$ cat src/rtl/mem_access_if.sv
// mem_access_if: request/response and data-memory port bundle for mem_access_seq
interface mem_access_if;
   logic        req;
   logic        is_store;
   logic [2:0]  funct3;
   logic [63:0] addr;
   logic [63:0] wdata;
   logic        busy;
   logic        done;
   logic        err;
   logic [63:0] rdata;
   logic [63:0] mem_addr;
   logic        mem_wr;
   logic [63:0] mem_wdata;
   logic [63:0] mem_rdata;
   modport master (
      output req, is_store, funct3, addr, wdata, mem_rdata,
      input  busy, done, err, rdata, mem_addr, mem_wr, mem_wdata
   );
   modport slave (
      input  req, is_store, funct3, addr, wdata, mem_rdata,
      output busy, done, err, rdata, mem_addr, mem_wr, mem_wdata
   );
endinterface

$ cat src/rtl/mem_access_seq.sv
// mem_access_seq: multicycle load/extend and store read-modify-write sequencer for the 64-bit data port
module mem_access_seq #(
   parameter int MEM_LAT = 1
) (
   input logic        clk,
   input logic        reset,
   mem_access_if.slave bus
);
   typedef enum logic [2:0] {IDLE, RD_WAIT, CAPTURE, WRITE, DONE} state_t;
   state_t      state, state_nx;
   logic [3:0]  cnt;
   logic [63:0] addr_q, wdata_q, mdr, rdata_q, ext, d;
   logic [2:0]  f3_q;
   logic        st_q, ill_q, ill_in;
   assign ill_in = bus.is_store ? bus.funct3[2] : (bus.funct3 == 3'b111);
   assign d = bus.mem_rdata;
   assign ext = f3_q == 3'b000 ? {{56{d[7]}}, d[7:0]} :
                f3_q == 3'b001 ? {{48{d[15]}}, d[15:0]} :
                f3_q == 3'b010 ? {{32{d[31]}}, d[31:0]} :
                f3_q == 3'b100 ? {56'h0, d[7:0]} :
                f3_q == 3'b101 ? {48'h0, d[15:0]} :
                f3_q == 3'b110 ? {32'h0, d[31:0]} : d;
   assign bus.mem_wdata = f3_q[1:0] == 2'b00 ? {mdr[63:8], wdata_q[7:0]} :
                          f3_q[1:0] == 2'b01 ? {mdr[63:16], wdata_q[15:0]} :
                          f3_q[1:0] == 2'b10 ? {mdr[63:32], wdata_q[31:0]} : wdata_q;
   assign bus.busy     = state != IDLE;
   assign bus.done     = state == DONE;
   assign bus.err      = state == DONE && ill_q;
   assign bus.mem_wr   = state == WRITE;
   assign bus.mem_addr = addr_q;
   assign bus.rdata    = rdata_q;
   always_comb begin
      state_nx = state;
      case (state)
         IDLE:    state_nx = !bus.req ? IDLE : ill_in ? DONE :
                             (bus.is_store && bus.funct3 == 3'b011) ? WRITE : RD_WAIT;
         RD_WAIT: state_nx = cnt == 4'd0 ? CAPTURE : RD_WAIT;
         CAPTURE: state_nx = st_q ? WRITE : DONE;
         WRITE:   state_nx = DONE;
         default: state_nx = IDLE;
      endcase
   end
   always_ff @(posedge clk) begin
      if (reset) begin
         state   <= IDLE;
         cnt     <= '0;
         addr_q  <= '0;
         wdata_q <= '0;
         mdr     <= '0;
         rdata_q <= '0;
         f3_q    <= '0;
         st_q    <= 1'b0;
         ill_q   <= 1'b0;
      end else begin
         state <= state_nx;
         if (state == IDLE && bus.req) begin
            addr_q  <= bus.addr;
            wdata_q <= bus.wdata;
            f3_q    <= bus.funct3;
            st_q    <= bus.is_store;
            ill_q   <= ill_in;
            cnt     <= 4'(MEM_LAT - 1);
         end else if (state == RD_WAIT && cnt != 4'd0) begin
            cnt <= cnt - 4'd1;
         end
         if (state == CAPTURE) begin
            mdr <= bus.mem_rdata;
            if (!st_q) rdata_q <= ext;
         end
      end
   end
endmodule

$ cat src/flat_wrapper.sv
// flat-port wrapper written by rule: the top's interface ports become plain ports
module mem_access_seq_flat 
#(
   parameter int MEM_LAT = 1
)
  (clk, reset, bus_req, bus_is_store, bus_funct3, bus_addr, bus_wdata, bus_mem_rdata, bus_busy, bus_done, bus_err, bus_rdata, bus_mem_addr, bus_mem_wr, bus_mem_wdata);
  mem_access_if bus_i ();
  input logic clk;
  input logic reset;
  input wire logic [$bits(bus_i.req)-1:0] bus_req;
  input wire logic [$bits(bus_i.is_store)-1:0] bus_is_store;
  input wire logic [$bits(bus_i.funct3)-1:0] bus_funct3;
  input wire logic [$bits(bus_i.addr)-1:0] bus_addr;
  input wire logic [$bits(bus_i.wdata)-1:0] bus_wdata;
  input wire logic [$bits(bus_i.mem_rdata)-1:0] bus_mem_rdata;
  output wire logic [$bits(bus_i.busy)-1:0] bus_busy;
  output wire logic [$bits(bus_i.done)-1:0] bus_done;
  output wire logic [$bits(bus_i.err)-1:0] bus_err;
  output wire logic [$bits(bus_i.rdata)-1:0] bus_rdata;
  output wire logic [$bits(bus_i.mem_addr)-1:0] bus_mem_addr;
  output wire logic [$bits(bus_i.mem_wr)-1:0] bus_mem_wr;
  output wire logic [$bits(bus_i.mem_wdata)-1:0] bus_mem_wdata;
  assign bus_i.req = bus_req;
  assign bus_i.is_store = bus_is_store;
  assign bus_i.funct3 = bus_funct3;
  assign bus_i.addr = bus_addr;
  assign bus_i.wdata = bus_wdata;
  assign bus_i.mem_rdata = bus_mem_rdata;
  assign bus_busy = bus_i.busy;
  assign bus_done = bus_i.done;
  assign bus_err = bus_i.err;
  assign bus_rdata = bus_i.rdata;
  assign bus_mem_addr = bus_i.mem_addr;
  assign bus_mem_wr = bus_i.mem_wr;
  assign bus_mem_wdata = bus_i.mem_wdata;
  mem_access_seq #(.MEM_LAT(MEM_LAT)) u_core (.clk(clk), .reset(reset), .bus(bus_i));
endmodule
$ cat config.mk
export PLATFORM = ihp-sg13g2
export DESIGN_NAME = mem_access_seq_flat
export DESIGN_NICKNAME = d
export VERILOG_FILES = /design/src/rtl/mem_access_if.sv /design/src/rtl/mem_access_seq.sv /design/src/flat_wrapper.sv
export SDC_FILE = /design/constraint.sdc
export NUM_CORES = 1
export LEC_CHECK = 0
export BUFFER_PORTS_ARGS = -buffer_cell sg13g2_buf_4
export CORE_AREA = 20 20 252 255
export CTS_BUF_LIST = sg13g2_buf_16
export DETAILED_ROUTE_END_ITERATION = 12
export DIE_AREA = 0 0 272 275
export PLACE_DENSITY = 0.67
export SYNTH_ARGS = -nofsm -noshare
export SYNTH_HDL_FRONTEND = slang
export SYNTH_SLANG_ARGS = --single-unit
export TNS_END_PERCENT = 5
$ cat constraint.sdc
create_clock -name clk -period 1.1 [get_ports clk]
set_input_delay 0.11 -clock clk [delete_from_list [all_inputs] [get_ports clk]]
set_output_delay 0.11 -clock clk [all_outputs]
set_load 0.02 [all_outputs]
# Yosys cells after proc, flatten, opt, wreduce, memory -nomap -nowiden
# Index checks and enable logic that the tools add are counted.
totals:
  inputBits: 199
  regBits: 268
op_classes:
  eq_ne: 13
  mux: 16
  reduce_logical: 12
  add_sub_neg: 1
  n_bitwise: 1
op_table:
  columns: ["op", "n"]
  rows:
  - ["64-bit 2-to-1 mux", 9]
  - ["3-bit == test (second input constant)", 5]
  - ["3-bit by 2-bit == test with 1-bit output (second input constant)", 4]
  - ["3-bit case mux with 4 select lines", 1]
  - ["3-bit 2-to-1 mux", 3]
  - ["3-bit by 1-bit == test with 1-bit output (second input constant)", 2]
  - ["3-bit zero test", 2]
  - ["1-bit logical AND", 4]
  - ["4-bit zero test", 1]
  - ["2-bit 2-to-1 mux", 2]
  - ["4-bit nonzero test", 1]
  - ["4-bit by 1-bit subtractor with 4-bit output (second input constant)", 1]
  - ["3-bit nonzero test", 1]
  - ["2-bit by 1-bit == test with 1-bit output (second input constant)", 1]
  - ["2-bit == test (second input constant)", 1]
  - ["2-bit zero test", 1]
  - ["2-bit AND reduction", 1]
  - ["2-bit OR reduction", 1]
  - ["1-bit 2-to-1 mux", 1]
  - ["1-bit inverter", 1]

# Depth between registers and ports, before layout
# Gate-level depths: netlist of the first run.
logic_depth:
  depth_word: 7
  ltp_mapped: 8
  ltp_nobuf: 4

# Worst setup path after synthesis of the first run
# OpenSTA, ideal clock, no wires.
synth_path:
  path_kind: "reg2reg"
  startpoint: "reg u_core.state[1]"
  endpoint: "reg u_core.rdata_q[35] (netlist: u_core.bus.rdata[35])"
  arrival_time_ns: 0.833
  stages_incl_launch_ff: 8
  t_required_ns: 0.978
  period_less_slack_ns: 0.955
  setup_slack_ns: 0.145
  cell_sequence: "dfrbpq_1 -> nor2b_2 -> and2_1 -> buf_2 -> buf_8 -> buf_4 -> o21ai_1 -> a21oi_2"
synth_between:
  elab_chain_len: 2
synth_rtl:
  columns: ["element", "line", "text"]
  rows:
  - ["start, declared", "mem_access_seq.sv:10", "state_t state, state_nx;"]
  - ["start signal, assigned", "mem_access_seq.sv:55", "state <= state_nx;"]
  - ["3-bit by 2-bit == test with 1-bit output", "mem_access_seq.sv:66", "if (state == CAPTURE) begin"]
  - ["2-bit AND reduction (no source line)", null, null]
  - ["end signal, assigned", "mem_access_seq.sv:68", "if (!st_q) rdata_q <= ext;"]
  - ["end, declared", "mem_access_seq.sv:12", "logic [63:0] addr_q, wdata_q, mdr, rdata_q, ext, d;"]
# Every way passes these cells.
# A chain may end at the register's enable or synchronous reset.

# Final worst setup path of the first run
layout_path:
  startpoint: "reg u_core.f3_q[1]"
  endpoint: "out bus_mem_wdata[52]"
layout_between:
  elab_chain_len: 4
  word_cells_on_any_way: 6
  classes_between: "eq/ne: 2; mux: 3; reduce/logical: 1"
layout_rtl:
  columns: ["element", "line", "text"]
  rows:
  - ["start, declared", "mem_access_seq.sv:13", "logic [2:0] f3_q;"]
  - ["start signal, assigned", "mem_access_seq.sv:59", "f3_q <= bus.funct3;"]
  - ["2-bit == test", "mem_access_seq.sv:25", "f3_q[1:0] == 2'b10 ? {mdr[63:32], wdata_q[31:0]} : wdata_q;"]
  - ["64-bit 2-to-1 mux", "mem_access_seq.sv:25", null]
  - ["64-bit 2-to-1 mux", "mem_access_seq.sv:24", "f3_q[1:0] == 2'b01 ? {mdr[63:16], wdata_q[15:0]} :"]
  - ["64-bit 2-to-1 mux (*)", "mem_access_seq.sv:23", "assign bus.mem_wdata = f3_q[1:0] == 2'b00 ? {mdr[63:8], wdata_q[7:0]} :"]
  - ["end, declared", "flat_wrapper.sv:22", "output wire logic [$bits(bus_i.mem_wdata)-1:0] bus_mem_wdata;"]
# Every way passes the cells marked *; elsewhere a longest branch is shown, timed or not.

==> run metrics, run 1 <==
Worst EP arrival=1050 ps; Min-Delay Path Class=input pin to flop; Starting Density=0.408; skew final=6.36 ps; CP Class=flop to output pin; Crit-path slowest cell=dfrbpq_2; routed length per instance=28.3 um; post-synthesis cell count=1245; nets@finish=2302; peak supply drop=22.3 mV; total CTS buffers=42; Lkg Pwr=1510 nW; commonest register cell after synthesis=dfrbpq_1; Achievable Freq=865 MHz; WL final=59700 um; CP Data Required Time=990 ps; outcome=complete, but fails checks; Final HPWL DP=48200 um; Core ar.=53500 um2; max-fanout violation count=0; post-synth cell types=29; CTS tree=built; # port buffers=394; DRT Pass-1 Iters=4; Longest Clk Path Bufs=3; Worst R2R Start=u_core.state[2]$_SDFF_PP0_; Fin. Hold Viols=0; final core occ=0.644; num rows=61; Crit. End Element=output pin; antenna diode count=0; Ports=395; number of global-route vias before repair=11900; Final Slew Violations=0; Slew headroom=0.898; PD cells=762 nW/um2; dpl ws=-16.6 ps; setup tns final=-1140 ps; TAP cells=0; gr ovfl total=0; # setup viols final=42; setup slack after layout=-56.4 ps; clk sinks=260; Placement Cell Area=30300 um2; DRC Markers=0; Startpoint Class=flop; fillers=2583; Metal2 WL=30100 um; Vias/cell=5.15; layout cell share with drive strength beyond 1=0.282; failing checks=setup timing; Seq/Total Area, Yosys=0.584; RSZ-0062 raised after global routing=true; first-pass GRT wire length=88400 um; clock slew seen by the registers of the worst setup and hold paths=30 ps; H-tree levels=3; WHS=26.1 ps; DR vias=10900; largest net degree at the start of global routing=9; Layout area overhead=57.8%; number of antenna-violating nets in the routed design=0; r2r endpoint=u_core.bus.mem_addr[21]$_SDFFE_PP0P_; full die area=74800 um2; R2R cell count=8; flop-to-flop setup slack=10 ps; RD Place Congestion=0.622; Period minus WS final=1160 ps; Metal4 Routed Length=952 um; Syn Area/Cell=17.5 um2; Synth Register Bits=260; die width=272 um; drt initial violations=486; crit-path most repeated cell=buf_4; final critical-path share of the clock period=1.05; worst-margin pin slew=255 ps; Max FO, Critical Path=8; WHS Endpoint=u_core.wdata_q[8]$_SDFFE_PP0P_; initial antenna violation count=0; Total GRT Usage=0.102; Ys Warns=1; Die Y=275 um; Skew-Pair Late Insertion Delay=260 ps; length of routed Metal3 wiring=28700 um; CTS root buf=buf_16; maxcap violations=0; Min-Delay Startpoint=bus_wdata[8]; Max stage delay on crit path=220 ps; hold depth=3; worst-path cell chain=nand2_2, buf_4, buf_8, mux2_1, buf_4; area of the mapped netlist=21800 um2; final instance area=34400 um2
## worst max-delay path: cells and delay by family (launching register included)
family / cells / cell delay (ps)
buf+inv: 3 / 340
flops: 1 / 220
mux: 1 / 140
simple gates: 1 / 90
## layout by cell type (no fill, tap or decap), types with 2 or more instances in the layout
cell and count:
nand2_1 450, buf_4 410, tiehi 260, dfrbpq_1 258, a21oi_1 229, dlygate4sd3_1 93
buf_1 75, o21ai_1 57, mux2_1 56, buf_16 55, buf_8 47, buf_2 32
a21oi_2 30, nor2_1 7, inv_1 5, nor2_2 4, and2_1 4, or2_1 4
nand2b_1 4, nand2_2 3, nor3_2 3, and2_2 3, nor4_1 3, nor2b_1 3
nor2b_2 2, nor3_1 2, dfrbpq_2 2
## repair_timing
action                     CTS  global route
setup endpoints to repair   95           224
gates resized for setup     32            37
setup buffers                3             0
pin swaps                    1             6
hold endpoints to repair    95             6
hold buffers                87             6
## where the power goes
part	internal, mW	switching [mW]	total [mW]
registers	13.5	0.209	13.7
logic	1.57	1.45	3.02
clock network	6.48	2.98	9.46
## stage by stage
| stage | instances | power (mW) |
|---|---|---|
| 6_report | 2109 | 26.2 |
| 3_5_place_dp | 1963 | 16.5 |
| 3_3_place_gp | 1963 | 16.5 |
| 4_1_cts | 2103 | 26.3 |
| 5_1_grt | 2109 | 27.0 |
| 2_1_floorplan | 1504 | 15.1 |
## layer usage
metal | track usage | share of wire
Metal2 | 0.235 | 0.50
Metal3 | 0.178 | 0.48
Metal4 | 0.00204 | 0.016
Metal5 | 0 | 0
## cell usage after synthesis, types with 2 or more instances
| master | n | area [um2] |
|---|---|---|
| nand2_1 | 452 | 3280 |
| dfrbpq_1 | 260 | 12700 |
| a21oi_1 | 229 | 2080 |
| mux2_1 | 57 | 1030 |
| o21ai_1 | 57 | 517 |
| buf_1 | 44 | 319 |
| buf_2 | 34 | 308 |
| a21oi_2 | 30 | 435 |
| buf_8 | 18 | 425 |
| buf_4 | 12 | 174 |
| nor2_1 | 9 | 65.3 |
| and2_1 | 7 | 63.5 |
| inv_1 | 5 | 27.2 |
| nand2b_1 | 4 | 36.3 |
| nor2b_1 | 4 | 36.3 |
| or2_1 | 4 | 36.3 |
| nor3_1 | 3 | 27.2 |
| nor4_1 | 3 | 32.7 |
| nor2_2 | 2 | 21.8 |
| nor3_2 | 2 | 32.7 |
## layout make-up
cell class	count	area, um2	share of cell area
tie cells	260	1890	0.0548
clock buffers	49	2220	0.0646
clock inverters	1	10.9	0.000316
repair buffers	663	9690	0.282
inverters	5	27.2	0.000791
flip-flops and latches	260	12700	0.370
multi-input cells	871	7830	0.228
## cells by family (layout without fill, tap and decap cells)
family	Yosys count	after routing	synth area share
simple gates	494	494	0.169
mux	57	57	0.0474
buf+inv	113	718	0.0575
xor+xnor	1	1	0.000666
flops	260	260	0.584
compound gates	319	319	0.141
other cells	1	260	0.000333
## worst max-delay path by stage
| stage | from | endpoint | depth (start not counted) |
|---|---|---|---|
| after floorplan | u_core.state[1]$_SDFF_PP0_ | u_core.bus.rdata[35]$_SDFFE_PP0P_ | 7 |
| after global placement | u_core.f3_q[1]$_SDFFE_PP0P_ | u_core.bus.rdata[26]$_SDFFE_PP0P_ | 5 |
| after detailed placement | u_core.state[2]$_SDFF_PP0_ | u_core.wdata_q[0]$_SDFFE_PP0P_ | 8 |
| after CTS | u_core.f3_q[1]$_SDFFE_PP0P_ | bus_mem_wdata[15] | 5 |
| after global routing | u_core.f3_q[1]$_SDFFE_PP0P_ | bus_mem_wdata[28] | 4 |
| final | u_core.f3_q[1]$_SDFFE_PP0P_ | bus_mem_wdata[52] | 5 |
## registers in the layout (all words and copies together) (netlist names)
name and cells:
u_core.mdr 56, u_core.cnt 4, u_core.f3_q 3, u_core.state 3
u_core.wdata_q 64, u_core.bus.mem_addr 64, u_core.bus.rdata 64, u_core.ill_q 1
u_core.st_q 1
Power figures use the tool's default switching activity.
==> run 2: changes to the inputs <==
CORE_AREA = 20 20 210 307   (was 20 20 252 255)
DIE_AREA = 0 0 230 327   (was 0 0 272 275)
clock period = 1.12 ns   (was 1.1 ns; I/O delays follow)
==> run 2 against run 1 <==
Effect of this change: the flow still finishes with violations (setup timing); total power is 0.70% lower; cell area grew 3.6%; clock power decreased by 1%; worst setup slack better by 30 ps; sequential cell count stayed put; largest cell class unchanged; combinational power increased by 6%; via count grew 6.5%; highest routed layer unchanged.
==> run metrics, run 2 (synthesized netlist as in run 1, its figures left out) <==
fillers=2491 (-3.6%); Min-Delay Path Class=input pin to flop; final core occ=0.663 (+0.0198); DRC Markers=0 (unchanged); # setup viols final=10 (-76%); most common cell after layout, fill and taps aside=nand2_1; Total GRT Usage=0.107 (+0.00492); Final Slew Violations=0 (unchanged); setup slack after layout=-26.5 ps (+29.9 ps); PD cells=730 nW/um2 (-4.2%); H-tree levels=3 (unchanged); DRT Pass-1 Iters=4 (unchanged); Fin. Hold Viols=0 (unchanged); RSZ-0062 raised after global routing=true; largest net degree at the start of global routing=9 (unchanged); skew final=3.07 ps (-3.28 ps); RD Place Congestion=0.629 (+1.2%); Die Y=327 um (+19%); maxcap violations=0 (unchanged); peak supply drop=20.4 mV (-8.3%); max-fanout violation count=0 (unchanged); Metal2 WL=33900 um (+12%); worst-margin pin slew=289 ps (+34.1 ps); commonest cells after routing, fill and taps aside=nand2_1 (443), buf_4 (386), tiehi (260); Starting Density=0.406 (-0.00223); final critical-path share of the clock period=1.02; Design Power=26.0 mW (-0.70%); TAP cells=0 (unchanged); CTS root buf=buf_16; number of antenna-violating nets in the routed design=0 (unchanged); Final HPWL DP=48700 um (+0.98%); Min-Delay Startpoint=bus_addr[7]; Worst EP arrival=1030 ps (-20 ps); drt initial violations=570 (+17%); full die area=75200 um2 (+0.55%); CP Data Required Time=1010 ps (+20 ps); die width=230 um (-15%); clock slew seen by the registers of the worst setup and hold paths=20 ps (about the same); nets@finish=2372 (+3.0%); Core ar.=53800 um2 (+0.55%); Placement Cell Area=30100 um2 (-0.38%); first-pass GRT wire length=91000 um (+3.0%); Longest Clk Path Bufs=3 (unchanged); Metal4 Routed Length=2300 um (+140%); routed length per instance=28.7 um (+1.5%); dpl ws=-135 ps (-118 ps); Max FO, Critical Path=8 (unchanged); failing checks=setup timing; layout cell share with drive strength beyond 1=0.280 (-0.00171); Worst R2R Start=u_core.state[2]$_SDFF_PP0_; outcome=complete, but fails checks; final instance area=35700 um2 (+3.6%); CTS tree=built; Achievable Freq=872 MHz; DR vias=11600 (+6.5%); gr ovfl total=0 (unchanged); Vias/cell=5.31 (+3.0%); antenna diode count=0 (unchanged); Startpoint Class=flop; clk sinks=260 (unchanged); number of global-route vias before repair=11900 (+0.45%); CP Class=flop to output pin; total CTS buffers=42 (unchanged); Crit. End Element=output pin; # port buffers=394 (unchanged); num rows=75 (+23%); Layout area overhead=63.6%; Ports=395 (unchanged); Slew headroom=0.885 (-0.0136); length of routed Metal3 wiring=26400 um (-7.7%); CP startpoint=u_core.f3_q[1]$_SDFFE_PP0P_; initial antenna violation count=0 (unchanged); Period minus WS final=1150 ps; Skew-Pair Late Insertion Delay=260 ps (about the same); WL final=62600 um (+4.8%); Lkg Pwr=1480 nW (-1.7%)
[run 2: per-layer routing]
metal | up-vias | part of all wire | track usage
Metal1 | 5931 | - | -
Metal2 | 5339 | 0.54 | 0.275
Metal3 | 291 | 0.42 | 0.160
Metal4 | 0 | 0.037 | 0.00520
Metal5 | - | 0 | 0
[run 2: what timing repair did]
item                                   CTS  global route
pin swaps                                3             4
setup buffers                            2             2
cloned                                   0             0
endpoints found under the hold margin  168             6
hold buffers                           156             5
setup endpoints to repair               67           216
resized for setup                       59            49
[run 2: per-stage QoR]
step | TNS (ps) | hold WS [ps] | instances
after CTS | -2040 | 0.0963 | 2172
final | -153 | 26.7 | 2179
after detailed placement | -959 | 286 | 1964
after floorplan | 0 | 214 | 1504
after global placement | 0 | 283 | 1963
after global routing | -4540 | 0.285 | 2179
[run 2: power by group]
part	total [mW]	switching [mW]	internal, mW
logic	3.21	1.50	1.71
registers	13.5	0.206	13.3
clock network	9.33	2.96	6.36
total	26.0	4.67	21.4
[run 2: final timing paths]
path | slack (ps) | cells past startpoint | to
worst max register to register | 60 | 8 | u_core.wdata_q[4]$_SDFFE_PP0P_
worst max-delay path | -30 | 5 | bus_mem_wdata[62]
worst min register to register | 290 | 2 | u_core.mdr[27]$_SDFFE_PP0P_
worst min-delay path | 30 | 3 | u_core.bus.mem_addr[7]$_SDFFE_PP0P_
[run 2: cell type report]
cell class                      instances  area, um2  share of cell area
Clock buffer                           49       2220              0.0623
Multi-Input combinational cell        871       7890               0.221
Sequential cell                       260      12700               0.357
Inverter                                5       27.2            0.000763
Timing Repair Buffer                  733      10900               0.305
Tie cell                              260       1890              0.0529
Clock inverter                          1       10.9            0.000305
[run 2: critical path, cell delays in order, from the launching register on]
cell	delay, ps
dfrbpq_2	220
nand2_2	70
buf_8	100
buf_8	100
mux2_1	180
buf_8	100
==> run 3: changes to the inputs <==
RECOVER_POWER = 50   (was not set)
==> run 3 against run 2 <==
Effect of this change: the flow still finishes with violations (setup timing); worst setup slack about the same; clock skew up 0.78 ps; utilization down 2.1 points; non-clock buffer count unchanged; die area unchanged.
==> run metrics, run 3 (synthesized netlist as in run 1, its figures left out) <==
Design Power=25.8 mW (-0.89%); Min-Delay Path Class=input pin to flop; TAP cells=0 (unchanged); Lkg Pwr=1510 nW (+1.6%); PD cells=746 nW/um2 (+2.3%); most common cell after layout, fill and taps aside=nand2_1; gr ovfl total=0 (unchanged); Cells after DPL=1964 (unchanged); r2r endpoint=u_core.state[1]$_SDFF_PP0_; Longest Clk Path Bufs=3 (unchanged); Total GRT Usage=0.107 (unchanged); CP Class=flop to output pin; Worst EP arrival=1030 ps (about the same); Startpoint Class=flop; final instance area=34600 um2 (-3.1%); Placement Cell Area=30100 um2 (unchanged); final core occ=0.643 (-0.0205); RSZ-0062 raised after global routing=true; Min-Delay Startpoint=bus_addr[7]; CP Data Required Time=1010 ps (about the same); largest net degree at the start of global routing=9 (unchanged); worst-margin pin slew=280 ps (-9.53 ps); RD Place Congestion=0.629 (unchanged); Period minus WS final=1150 ps (-0.195 ps); first-pass GRT wire length=91000 um (unchanged); flop-to-flop setup slack=-20 ps (-80 ps); clk sinks=260 (unchanged); initial antenna violation count=0 (unchanged); length of routed Metal3 wiring=26600 um (+0.53%); DRT Pass-1 Iters=4 (unchanged); antenna diode count=0 (unchanged); final critical-path share of the clock period=1.02 (about the same); Post-Layout Cell Count=2179 (unchanged); # port buffers=394 (unchanged); outcome=complete, but fails checks; total CTS buffers=42 (unchanged); Skew-Pair Late Insertion Delay=270 ps (about the same); # setup viols final=18 (+8); Achievable Freq=872 MHz (about the same); CP startpoint=u_core.f3_q[1]$_SDFFE_PP0P_; drt initial violations=559 (-1.9%); routed length per instance=28.8 um (+0.23%); CTS tree=built; CTS root buf=buf_16; Final HPWL DP=48700 um (unchanged); Metal2 WL=33800 um (about the same); max-fanout violation count=0 (unchanged); Layout area overhead=58.5%; Core ar.=53800 um2 (unchanged); num rows=75 (unchanged); setup slack after layout=-26.3 ps (+0.195 ps); Metal4 Routed Length=2310 um (+0.39%); clock slew seen by the registers of the worst setup and hold paths=20 ps (about the same); peak supply drop=21.0 mV (+2.8%); number of global-route vias before repair=11900 (unchanged); Max FO, Critical Path=7 (-1); number of antenna-violating nets in the routed design=0 (unchanged); die width=230 um (unchanged); Crit. End Element=output pin; nets@finish=2372 (unchanged); R2R cell count=7 (-1); Ports=395 (unchanged); layout cell share with drive strength beyond 1=0.214 (-0.0661); Slew headroom=0.888 (+0.00380); DRC Markers=0 (unchanged); commonest cells after routing, fill and taps aside=nand2_1 (444), tiehi (260), dfrbpq_1 (255); Vias/cell=5.30 (about the same); Die Y=327 um (unchanged); fillers=2619 (+5.1%); skew final=3.86 ps (+0.783 ps); WL final=62700 um (+0.23%); Starting Density=0.406 (unchanged); full die area=75200 um2 (unchanged); critical path endpoint=bus_mem_wdata[9]; DR vias=11600 (-0.043%); Fin. Hold Viols=0 (unchanged); Final Slew Violations=0 (unchanged); H-tree levels=3 (unchanged); maxcap violations=0 (unchanged); failing checks=setup timing; Worst R2R Start=u_core.state[2]$_SDFF_PP0_
run 3: changes by cell type in the layout (fill, tap and decap cells not counted):
| cell | delta |
|---|---|
| buf_1 | +139 |
| buf_4 | -136 |
| buf_8 | -6 |
| buf_2 | +3 |
| nor3_1 | +2 |
| nor3_2 | -2 |
| and2_1 | +1 |
| and2_2 | -1 |
| nand2_1 | +1 |
| nand2_2 | -1 |
| nor2b_1 | +1 |
| nor2b_2 | -1 |
run 3: layout make-up:
type,instances,area [um2],area share
Sequential cell,260,12700,0.369
Timing Repair Buffer,733,9800,0.284
Multi-Input combinational cell,871,7860,0.228
Clock buffer,49,2220,0.0643
Tie cell,260,1890,0.0546
Inverter,5,27.2,0.000788
Clock inverter,1,10.9,0.000315
run 3: power by group:
part,switching [mW],total [mW],internal [mW]
clock network,2.96,9.32,6.36
registers,0.191,13.5,13.3
logic,1.50,2.99,1.50
run 3: timing repair:
action                     4_1_cts  5_1_grt
gates resized for setup         59       49
pin swaps                        3        4
setup endpoints to repair       67      216
hold buffers                   156        5
cloned                           0        0
hold endpoints to repair       168        6
setup buffers                    2        2
run 3: worst min path at each step:
stage / depth (start not counted) / to / slack [ps]
2_1_floorplan: 2 / u_core.bus.rdata[15]$_SDFFE_PP0P_ / 210
3_3_place_gp: 3 / u_core.bus.rdata[4]$_SDFFE_PP0P_ / 280
3_5_place_dp: 3 / u_core.bus.mem_addr[18]$_SDFFE_PP0P_ / 290
4_1_cts: 3 / u_core.bus.rdata[24]$_SDFFE_PP0P_ / 0.1
5_1_grt: 3 / u_core.bus.mem_addr[7]$_SDFFE_PP0P_ / 0.3
6_report: 3 / u_core.bus.mem_addr[7]$_SDFFE_PP0P_ / 30
run 3: critical path: stages (launching register included):
cell and delay, ps:
dfrbpq_2 210, buf_2 90, nor2_2 90, buf_8 110
mux2_1 170, buf_4 100
run 3: per-stage QoR:
step / hold WS, ps / setup WS [ps] / TNS, ps
after floorplan: 214 / 165 / 0
after global placement: 283 / 37.5 / 0
after detailed placement: 286 / -135 / -959
after CTS: 0.0963 / -71.4 / -2040
after global routing: 0.285 / -122 / -15170
final: 26.4 / -26.3 / -255
run 3: per-layer routing:
layer   up-vias  GRT usage  share of wire
Metal1     5929          -              -
Metal2     5368      0.275           0.54
Metal3      259      0.160           0.42
Metal4        0    0.00520          0.037
Metal5        -          0              0
